**config.mk**
```make
export PLATFORM = ihp-sg13g2
export DESIGN_NAME = fdl_step_ctrl
export DESIGN_NICKNAME = d
export VERILOG_FILES = /design/src/rtl/fmdll_pkg.sv /design/src/rtl/fdl_vote_filter.sv /design/src/rtl/fdl_step_ctrl.sv
export SDC_FILE = /design/constraint.sdc
export NUM_CORES = 1
export LEC_CHECK = 0
export BUFFER_PORTS_ARGS = -buffer_cell sg13g2_buf_2
export CORE_UTILIZATION = 25
export CTS_BUF_LIST = sg13g2_buf_4 sg13g2_buf_8 sg13g2_buf_16
export CTS_CLUSTER_DIAMETER = 120
export DETAILED_ROUTE_END_ITERATION = 10
export MAX_ROUTING_LAYER = Metal4
export PLACE_DENSITY_LB_ADDON = 0.05
export REMOVE_ABC_BUFFERS = 1
export SYNTH_ARGS = -nofsm -noshare
export SYNTH_HDL_FRONTEND = slang
export SYNTH_HIERARCHICAL = 1
export SYNTH_SLANG_ARGS = --single-unit
```
**constraint.sdc**
```tcl
create_clock -name clk_in -period 3.65 [get_ports clk_in]
set_clock_uncertainty 0.1 [all_clocks]
set_input_delay 0.73 -clock clk_in [delete_from_list [all_inputs] [get_ports clk_in]]
set_output_delay 0.73 -clock clk_in [all_outputs]
set_load 0.05 [all_outputs]
```
**src/rtl/fmdll_pkg.sv**
```systemverilog
// Shared types and helpers for the FMDLL fine-delay-line controller.
// Holds FDL geometry, controller state / step-direction enums and the thermometer encoder.
package fmdll_pkg;

    localparam int FDL_STAGES = 6;
    localparam int FDL_W      = FDL_STAGES;
    localparam int LVL_W      = 3;

    typedef enum logic [1:0] {
        ST_IDLE  = 2'd0,
        ST_TRACK = 2'd1,
        ST_WAIT  = 2'd2
    } state_t;

    typedef enum logic [1:0] {
        DIR_NONE = 2'd0,
        DIR_UP   = 2'd1,
        DIR_DN   = 2'd2
    } dir_t;

    // MSB-first fill: level n sets the top n bits of the code.
    function automatic logic [FDL_W-1:0] level_to_therm(input logic [LVL_W-1:0] level);
        logic [FDL_W-1:0] t;
        t = '0;
        for (int i = 0; i < FDL_W; i++) begin
            if (i < int'(level)) begin
                t[FDL_W-1-i] = 1'b1;
            end
        end
        return t;
    endfunction

endpackage

```
**src/rtl/fdl_vote_filter.sv**
```systemverilog
// Signed up/down vote accumulator; flags a step when the net count reaches +/-FILT_LEN.
// The accumulator is held at zero whenever the controller is not tracking.
module fdl_vote_filter #(
    parameter int FILT_LEN = 4
) (
    input  logic clk_in,
    input  logic rst,
    input  logic i_active,
    input  logic i_valid,
    input  logic i_up,
    input  logic i_dn,
    output logic o_step_up,
    output logic o_step_dn
);

    localparam int ACC_W = $clog2(FILT_LEN) + 2;
    localparam logic signed [ACC_W-1:0] THR_P = ACC_W'(FILT_LEN);
    localparam logic signed [ACC_W-1:0] THR_N = -THR_P;
    localparam logic signed [ACC_W-1:0] ONE   = ACC_W'(1);

    logic signed [ACC_W-1:0] r_acc;
    logic signed [ACC_W-1:0] w_delta;
    logic signed [ACC_W-1:0] w_acc_next;

    always_comb begin
        w_delta = '0;
        if (i_valid && i_up && !i_dn) begin
            w_delta = ONE;
        end else if (i_valid && i_dn && !i_up) begin
            w_delta = -ONE;
        end
        w_acc_next = r_acc + w_delta;
        o_step_up  = i_active && (w_acc_next == THR_P);
        o_step_dn  = i_active && (w_acc_next == THR_N);
    end

    always_ff @(posedge clk_in or posedge rst) begin
        if (rst) begin
            r_acc <= '0;
        end else if (!i_active || o_step_up || o_step_dn) begin
            r_acc <= '0;
        end else begin
            r_acc <= w_acc_next;
        end
    end

endmodule

```
**src/rtl/fdl_step_ctrl.sv**
```systemverilog
// FDL loop controller: filters phase-detector votes, steps the fine line one stage per decision,
// hands wrap-around to the coarse line as carry/borrow pulses and tracks lock from direction reversals.
module fdl_step_ctrl
    import fmdll_pkg::*;
#(
    parameter int FILT_LEN    = 4,
    parameter int UPDATE_WAIT = 3,
    parameter int LOCK_CNT    = 4
) (
    input  logic             clk_in,
    input  logic             rst,
    input  logic             enable,
    // pd_up/pd_dn are sampled only on edges where pd_valid=1; there is no back-pressure,
    // and votes arriving outside TRACK are dropped.
    input  logic             pd_valid,
    input  logic             pd_up,
    input  logic             pd_dn,
    input  logic             cdl_max,
    input  logic             cdl_min,
    output logic [FDL_W-1:0] Q,
    output logic             cdl_inc,
    output logic             cdl_dec,
    output logic             locked,
    output logic             sat,
    output logic [1:0]       o_dbg_state
);

    localparam int WAIT_W = (UPDATE_WAIT < 2) ? 1 : $clog2(UPDATE_WAIT + 1);
    localparam logic [WAIT_W-1:0] WAIT_LOAD = WAIT_W'(UPDATE_WAIT);
    localparam logic [WAIT_W-1:0] WAIT_ONE  = WAIT_W'(1);
    localparam logic [LVL_W-1:0]  LVL_MAX   = LVL_W'(FDL_STAGES);
    localparam logic [LVL_W-1:0]  LVL_ONE   = LVL_W'(1);
    localparam logic [3:0]        LOCK_THR  = 4'(LOCK_CNT);

    state_t             r_state, w_state_next;
    dir_t               r_last, w_last_next, w_dir;
    logic [LVL_W-1:0]   r_level, w_level_next;
    logic [FDL_W-1:0]   r_q;
    logic [WAIT_W-1:0]  r_wait, w_wait_next;
    logic [3:0]         r_rev, w_rev_next, w_rev_up;
    logic               r_inc, w_inc_next;
    logic               r_dec, w_dec_next;
    logic               r_locked, w_locked_next;
    logic               r_sat, w_sat_next;
    logic               w_active, w_step_up, w_step_dn, w_step;

    assign w_active = enable && (r_state == ST_TRACK);
    assign w_step   = w_step_up | w_step_dn;

    fdl_vote_filter #(
        .FILT_LEN (FILT_LEN)
    ) u_filter (
        .clk_in    (clk_in),
        .rst       (rst),
        .i_active  (w_active),
        .i_valid   (pd_valid),
        .i_up      (pd_up),
        .i_dn      (pd_dn),
        .o_step_up (w_step_up),
        .o_step_dn (w_step_dn)
    );

    always_comb begin
        w_state_next = r_state;
        w_wait_next  = r_wait;
        if (!enable) begin
            w_state_next = ST_IDLE;
        end else begin
            case (r_state)
                ST_IDLE: w_state_next = ST_TRACK;
                ST_TRACK: begin
                    if (w_step && (UPDATE_WAIT != 0)) begin
                        w_state_next = ST_WAIT;
                        w_wait_next  = WAIT_LOAD;
                    end
                end
                ST_WAIT: begin
                    w_wait_next = r_wait - WAIT_ONE;
                    if (r_wait <= WAIT_ONE) begin
                        w_state_next = ST_TRACK;
                    end
                end
                default: w_state_next = ST_IDLE;
            endcase
        end
    end

    // Level stepping with carry/borrow into the coarse line; saturation only when the CDL is pinned.
    always_comb begin
        w_level_next = r_level;
        w_inc_next   = 1'b0;
        w_dec_next   = 1'b0;
        w_sat_next   = r_sat;
        if (w_step_up) begin
            if (r_level < LVL_MAX) begin
                w_level_next = r_level + LVL_ONE;
                w_sat_next   = 1'b0;
            end else if (!cdl_max) begin
                w_level_next = '0;
                w_inc_next   = 1'b1;
                w_sat_next   = 1'b0;
            end else begin
                w_sat_next   = 1'b1;
            end
        end else if (w_step_dn) begin
            if (r_level != '0) begin
                w_level_next = r_level - LVL_ONE;
                w_sat_next   = 1'b0;
            end else if (!cdl_min) begin
                w_level_next = LVL_MAX;
                w_dec_next   = 1'b1;
                w_sat_next   = 1'b0;
            end else begin
                w_sat_next   = 1'b1;
            end
        end
    end

    always_comb begin
        w_dir         = w_step_up ? DIR_UP : DIR_DN;
        w_rev_up      = (r_rev == 4'hF) ? r_rev : r_rev + 4'd1;
        w_rev_next    = r_rev;
        w_locked_next = r_locked;
        w_last_next   = r_last;
        if (!enable || (r_state == ST_IDLE)) begin
            w_rev_next    = '0;
            w_locked_next = 1'b0;
        end else if (w_step) begin
            w_last_next = w_dir;
            if ((r_last != DIR_NONE) && (r_last != w_dir)) begin
                w_rev_next = w_rev_up;
                if (w_rev_up >= LOCK_THR) begin
                    w_locked_next = 1'b1;
                end
            end else if (r_last == w_dir) begin
                w_rev_next    = '0;
                w_locked_next = 1'b0;
            end
        end
    end

    always_ff @(posedge clk_in or posedge rst) begin
        if (rst) begin
            r_state  <= ST_IDLE;
            r_wait   <= '0;
            r_level  <= '0;
            r_q      <= '0;
            r_inc    <= 1'b0;
            r_dec    <= 1'b0;
            r_sat    <= 1'b0;
            r_rev    <= '0;
            r_locked <= 1'b0;
            r_last   <= DIR_NONE;
        end else begin
            r_state  <= w_state_next;
            r_wait   <= w_wait_next;
            r_level  <= w_level_next;
            r_q      <= level_to_therm(w_level_next);
            r_inc    <= w_inc_next;
            r_dec    <= w_dec_next;
            r_sat    <= w_sat_next;
            r_rev    <= w_rev_next;
            r_locked <= w_locked_next;
            r_last   <= w_last_next;
        end
    end

    assign Q           = r_q;
    assign cdl_inc     = r_inc;
    assign cdl_dec     = r_dec;
    assign locked      = r_locked;
    assign sat         = r_sat;
    assign o_dbg_state = r_state;

endmodule

```
==> results of run 1 <==
how the worst max path moves through the flow:
| stage | endpoint | depth (start not counted) |
|---|---|---|
| after detailed placement | r_rev[1] | 12 |
| after floorplan | r_rev[2] | 9 |
| after global placement | r_rev[1] | 12 |
| after global routing | r_rev[1] | 12 |
| after CTS | r_rev[1] | 12 |
| final | r_rev[1] | 12 |
power by group through the flow:
stage           logic, W  registers (W)  clock network (W)
3_5_place_dp   0.0000965       0.000425                  0
6_report       0.0000950       0.000420           0.000117
4_1_cts        0.0000967       0.000420           0.000122
3_3_place_gp   0.0000964       0.000425                  0
5_1_grt         0.000104       0.000421           0.000132
2_1_floorplan  0.0000381       0.000452                  0
cell usage in the layout, fill, tap and decap left out:
cell / n
dfrbpq_1: 26
a21oi_1: 19
buf_2: 19
inv_1: 18
o21ai_1: 17
nor2_1: 12
nand2_1: 9
nand3_1: 7
buf_1: 7
nand2b_1: 6
and2_1: 6
nor2b_1: 6
nand3b_1: 6
a22oi_1: 5
a21o_1: 5
buf_4: 5
and3_1: 4
nand4_1: 4
nor3_1: 3
or2_1: 2
nand2b_2: 2
xnor2_1: 2
nor4_1: 1
nor2_2: 1
nor3_2: 1
a221oi_1: 1
nor2b_2: 1
or4_1: 1
mux2_1: 1
or3_2: 1
nor4_2: 1
worst reg2reg max path, stage by stage (launching register included):
cell and delay [ns]:
dfrbpq_1 0.27, and2_1 0.15, nand4_1 0.22, and3_1 0.15, nor4_2 0.14, buf_1 0.20, buf_1 0.19, nand2_1 0.08
a21oi_1 0.12, nand2b_2 0.11, o21ai_1 0.12, a21o_1 0.12
final cells by class:
class / count / share of cell area
Inverter: 16 / 0.0300
Clock buffer: 5 / 0.0250
Clock inverter: 2 / 0.00375
Timing Repair Buffer: 26 / 0.0770
Multi-Input combinational cell: 124 / 0.425
Sequential cell: 26 / 0.439
cells by family (layout without fill, tap and decap cells):
group,count (synthesis),after routing,synth area share
AOI/OAI and AO/OA,47,47,0.174
xor gates and xnor gates,2,2,0.0110
buffers and inverters,19,49,0.0482
DFF,26,26,0.484
muxes,1,1,0.00689
and+or+nand+nor,74,74,0.276
layer usage:
layer   up-vias  part of all wire  global-route usage
Metal5        -                 0                   -
Metal4        0            0.0060                   0
Metal3       12              0.40              0.0500
Metal2      535              0.60              0.0973
Metal1      670                 -                   -
flip-flops by register name, indices dropped and copies added, names as in the netlist:
register,flops
Q,6
r_rev,4
u_filter/r_acc,4
o_dbg_state,2
r_last,2
r_level,2
r_wait,2
cdl_dec,1
cdl_inc,1
locked,1
sat,1
through the flow:
step,cells,area (um2),setup slack (ns),total power [W],hold slack (ns)
2_1_floorplan,166,2590,1.28,0.000490,0.172
3_3_place_gp,192,2820,1.09,0.000522,0.176
3_5_place_dp,192,2820,1.05,0.000522,0.182
4_1_cts,199,2900,1.25,0.000638,0.196
5_1_grt,199,2900,1.04,0.000656,0.214
6_report,199,2900,1.23,0.000632,0.187
==> results.py, run 1 <==
metrics = {
    "timing": {
        "rsz0062_at_grt": "false",
        "min_period_ns": 2.42,
        "setup_violations": 0,
        "slew_headroom": 0.866,
        "hold_viol": 0,
        "drv_slew": 0,
        "worst_slew_pin_slew_ns": 0.337,
        "fmaxAchievable_mhz": 414,
        "drv_fanout": 0,
        "period_share": 0.662,
        "final.setup.tns_ns": 0,
    },
    "critical_path": {
        "crit_path_start_kind": "primary input",
        "cpPeakStageDelay_ns": 0.22,
        "crit_path_max_fanout": 8,
        "path_class": "in -> reg",
        "cp_common_cell": "buf_1",
        "critPathTopFamily": "simple AND/OR/NAND/NOR gates",
        "reg2reg_depth": 11,
        "arrival_ns": 2.40,
        "worst_setup_path_end_kind": "register",
        "r2r_start": "u_filter/r_acc[0]",
        "rrSetupSlack_ns": 1.56,
        "cp.required_ns": 3.63,
        "cp_slowest_cell": "nand4_1",
        "reg2reg_to": "r_rev[1]",
        "crit_buf_inv": 3,
        "cp_cell_sequence": "buf_2 > and2_1 > nand4_1 > and3_1 > nor4_2 > buf_1 > buf_1 > nand2_1 > a21oi_1 > nand2b_2 > o21ai_1 > a21o_1",
        "crit_start": "pd_up",
    },
    "yosys": {
        "synth-seq-area-share": 0.484,
        "yosysTopAreaCell": "dfrbpq_1",
        "yosys-top-cells-count": "dfrbpq_1 (26), a21oi_1 (19), o21ai_1 (17), inv_1 (16), nor2_1 (12)",
        "avgSynthCellArea_um2": 15.6,
        "yosysMostFrequentCell": "dfrbpq_1",
        "yosys-top-cells-area": "dfrbpq_1 (48%), a21oi_1 (6.5%), o21ai_1 (5.9%)",
        "netlist_area_um2": 2630,
        "yosys.area.top_type_share": 0.484,
        "ys_types": 31,
        "yosys_warnings": 4,
        "ys_ff_latch": 26,
        "netlist_instances": 169,
        "ys.flop_type": "dfrbpq_1",
    },
    "detailed_routing": {
        "metal4_length_um": 28,
        "drt-total-wl_mm": 4.69,
        "wl_metal2_mm": 2.81,
        "drc": 0,
        "vias": 1217,
        "viasPerCell": 6.12,
        "drtIter0Drc": 31,
        "route.metal3.wl_mm": 1.86,
        "postRouteAntennaNets": 0,
        "dr.pass1.iters": 4,
        "routedWlPerCell_um": 23.6,
    },
    "cts": {
        "cts_tree": "built",
        "cts_resized": 0,
        "clock-root-buffer": "buf_4",
        "cts_buffer_depth": 2,
        "cts.clk_slew.worst_paths_ns": 0.05,
        "htreeDepth": 2,
        "hold_buffers": 0,
        "clk_latency_ns": 0.20,
        "clock_sinks": 26,
        "post-cts-setup-buffers": 0,
        "cts_made_buffers": 5,
    },
    "global_route": {
        "grt_usage": 0.0492,
        "grt_pass1_vias": 1229,
        "grt_overflow": 0,
        "grt_max_degree": 9,
        "antenna_found_initial": 0,
        "grt_pass1_wl_mm": 7.63,
    },
    "placed_design": {
        "place_hpwl_mm": 3.68,
        "io_buffers": 19,
        "place_congestion": 0.546,
    },
    "die": {
        "pin_count": 20,
        "start_util": 0.262,
        "dieArea_um2": 18900,
        "die_x_um": 138,
        "die_y_um": 138,
        "coreArea_um2": 10000,
        "core.rowCount": 26,
        "n_tap_cell": 0,
    },
    "layout": {
        "fill_cells": 697,
        "area_delta_synth_final_pct": 10.1,
        "regArea_um2": 1270,
        "fin_nets": 207,
        "multi_input_area_um2": 1230,
        "final_util": 0.289,
        "diodes": 0,
        "drive_above_1_share": 0.156,
    },
    "run_status": {
        "status": "finished, final reports clean",
    },
    "worst_hold_path": {
        "hp-class": "reg -> reg",
        "min_to": "locked",
        "min_delay_path_depth": 2,
        "hp-start": "locked",
    },
    "power": {
        "vdd_ir_drop_max_v": 0.000996,
        "cellLeakagePower_nw": 453,
        "p_sw_frac": 0.217,
        "p_int_w": 0.000495,
        "p_per_area_nw_per_um2": 218,
        "p_switching_w": 0.000137,
        "combPwrFrac": 0.150,
        "power_frac_seq": 0.664,
        "p_clk_frac": 0.186,
    },
    "job": {
        "max_cap_viol_count": 0,
    },
}
(Power assumes the default switching activity.)
==> run 2, diff against run 1 <==
Clock period 3.65 ns to 1.9 ns, I/O delays scaled along.
==> results.py, run 2 (synthesis gave the netlist of run 1 again) <==
metrics = {
    "run_status": {
        "status": "finished, final reports clean",
    },
    "cts": {
        "hold_buffers": 0,
        "clk_latency_ns": 0.19,
        "cts.clk_slew.worst_paths_ns": 0.05,
        "htreeDepth": 2,
        "cts_made_buffers": 5,
        "clock-root-buffer": "buf_4",
        "cts_buffer_depth": 2,
        "cts_tree": "built",
        "clock_sinks": 26,
    },
    "global_route": {
        "antenna_found_initial": 0,
        "grt_overflow": 0,
        "grt_max_degree": 9,
        "grt_usage": 0.0511,
        "grt_pass1_wl_mm": 8.06,
        "grt_pass1_vias": 1353,
    },
    "detailed_routing": {
        "viasPerCell": 5.71,
        "postRouteAntennaNets": 0,
        "vias": 1307,
        "drc": 0,
        "drt-total-wl_mm": 4.94,
        "dr.pass1.iters": 4,
        "routedWlPerCell_um": 21.6,
        "drtIter0Drc": 40,
    },
    "die": {
        "die_x_um": 138,
        "n_tap_cell": 0,
        "coreArea_um2": 10000,
        "core.rowCount": 26,
        "dieArea_um2": 18900,
        "start_util": 0.262,
        "pin_count": 20,
        "die_y_um": 138,
    },
    "power": {
        "p_int_w": 0.000960,
        "fin_total_pwr_w": 0.00122,
        "p_sw_frac": 0.212,
        "power_frac_seq": 0.664,
        "p_switching_w": 0.000259,
        "p_clk_frac": 0.176,
        "vdd_ir_drop_max_v": 0.00281,
        "combPwrFrac": 0.160,
        "cellLeakagePower_nw": 438,
        "p_per_area_nw_per_um2": 389,
    },
    "placed_design": {
        "dp.cells": 220,
        "io_buffers": 19,
        "place_hpwl_mm": 3.96,
        "place_congestion": 0.547,
    },
    "critical_path": {
        "worst_setup_path_end_kind": "register",
        "arrival_ns": 1.74,
        "path_class": "in -> reg",
        "crit_path_start_kind": "primary input",
        "crit_path_max_fanout": 5,
        "cp.required_ns": 1.88,
    },
    "timing": {
        "hold_viol": 0,
        "rsz0062_at_grt": "false",
        "hold-worst-slack_ns": 0.185,
        "min_period_ns": 1.77,
        "setup_violations": 0,
        "fmaxAchievable_mhz": 567,
        "worst_slew_pin_slew_ns": 0.250,
        "period_share": 0.929,
        "drv_fanout": 0,
        "drv_slew": 0,
        "slew_headroom": 0.900,
    },
    "layout": {
        "layout_common_cells": "buf_1 (34), dfrbpq_1 (24), buf_2 (22)",
        "drive_above_1_share": 0.166,
        "layout_commonest_cell": "buf_1",
        "largest_register_ff_count": 6,
        "diodes": 0,
        "area_delta_synth_final_pct": 19.1,
        "fin_nets": 237,
        "fill_cells": 694,
        "fin_cells": 229,
    },
    "job": {
        "max_cap_viol_count": 0,
    },
    "worst_hold_path": {
        "hp-class": "reg -> reg",
    },
}
## run 2: path summary, 6_finish.rpt
path | slack [ns] | from | endpoint | depth (start not counted)
worst min-delay path | 0.19 | locked | locked | 2
max in group asynchronous | 0.92 | rst | cdl_inc | 3
min in group asynchronous | 0.37 | rst | u_filter/r_acc[1] | 2
worst min register to register | 0.19 | locked | locked | 2
worst max-delay path | 0.13 | pd_valid | r_rev[2] | 10
worst max register to register | 0.17 | u_filter/r_acc[0] | r_rev[2] | 9
## run 2: what timing repair did
action,in CTS,in global routing
setup buffers,0,2
resized for setup,0,5
setup endpoints to repair,0,11
## run 2: worst max-delay path, stage by stage
cell and delay [ns]:
buf_2 0.08, nor2b_1 0.13, nand3_1 0.15, and3_1 0.13
nor4_2 0.23, or2_1 0.16, o21ai_1 0.09, nand2b_2 0.16
o21ai_1 0.12, a21o_1 0.12
## run 2: final cells by class
type	instances	area (um2)	area share
Inverter	16	87.1	0.0278
Timing Repair Buffer	56	446	0.142
Clock buffer	5	72.6	0.0231
Clock inverter	2	10.9	0.00347
Sequential cell	26	1280	0.407
Multi-Input combinational cell	124	1240	0.396
## run 2: power by group through the flow
stage	clock, W	sequential, W	combinational, W
final	0.000215	0.000809	0.000195
after global routing	0.000243	0.000812	0.000215
after CTS	0.000227	0.000807	0.000197
after detailed placement	0	0.000818	0.000197
after global placement	0	0.000817	0.000196
after floorplan	0	0.000868	0.0000732
## run 2: routing by layer
| layer | wire length (um) | up-vias | global-route usage |
|---|---|---|---|
| Metal5 | 0 | - | - |
| Metal1 | - | 731 | - |
| Metal3 | 1890 | 4 | 0.0527 |
| Metal4 | 28 | 0 | 0 |
| Metal2 | 3030 | 572 | 0.100 |
## run 2: stage by stage
stage | area, um2 | setup WS, ns | setup TNS [ns] | util
finish | 3140 | 0.135 | 0 | 0.312
global route | 3140 | 0.00693 | 0 | 0.312
CTS | 3110 | 0.0634 | 0 | 0.309
detailed placement | 3020 | -0.112 | -0.675 | 0.301
global placement | 3020 | -0.0273 | -0.0727 | 0.301
floorplan | 2590 | -0.117 | -0.571 | -
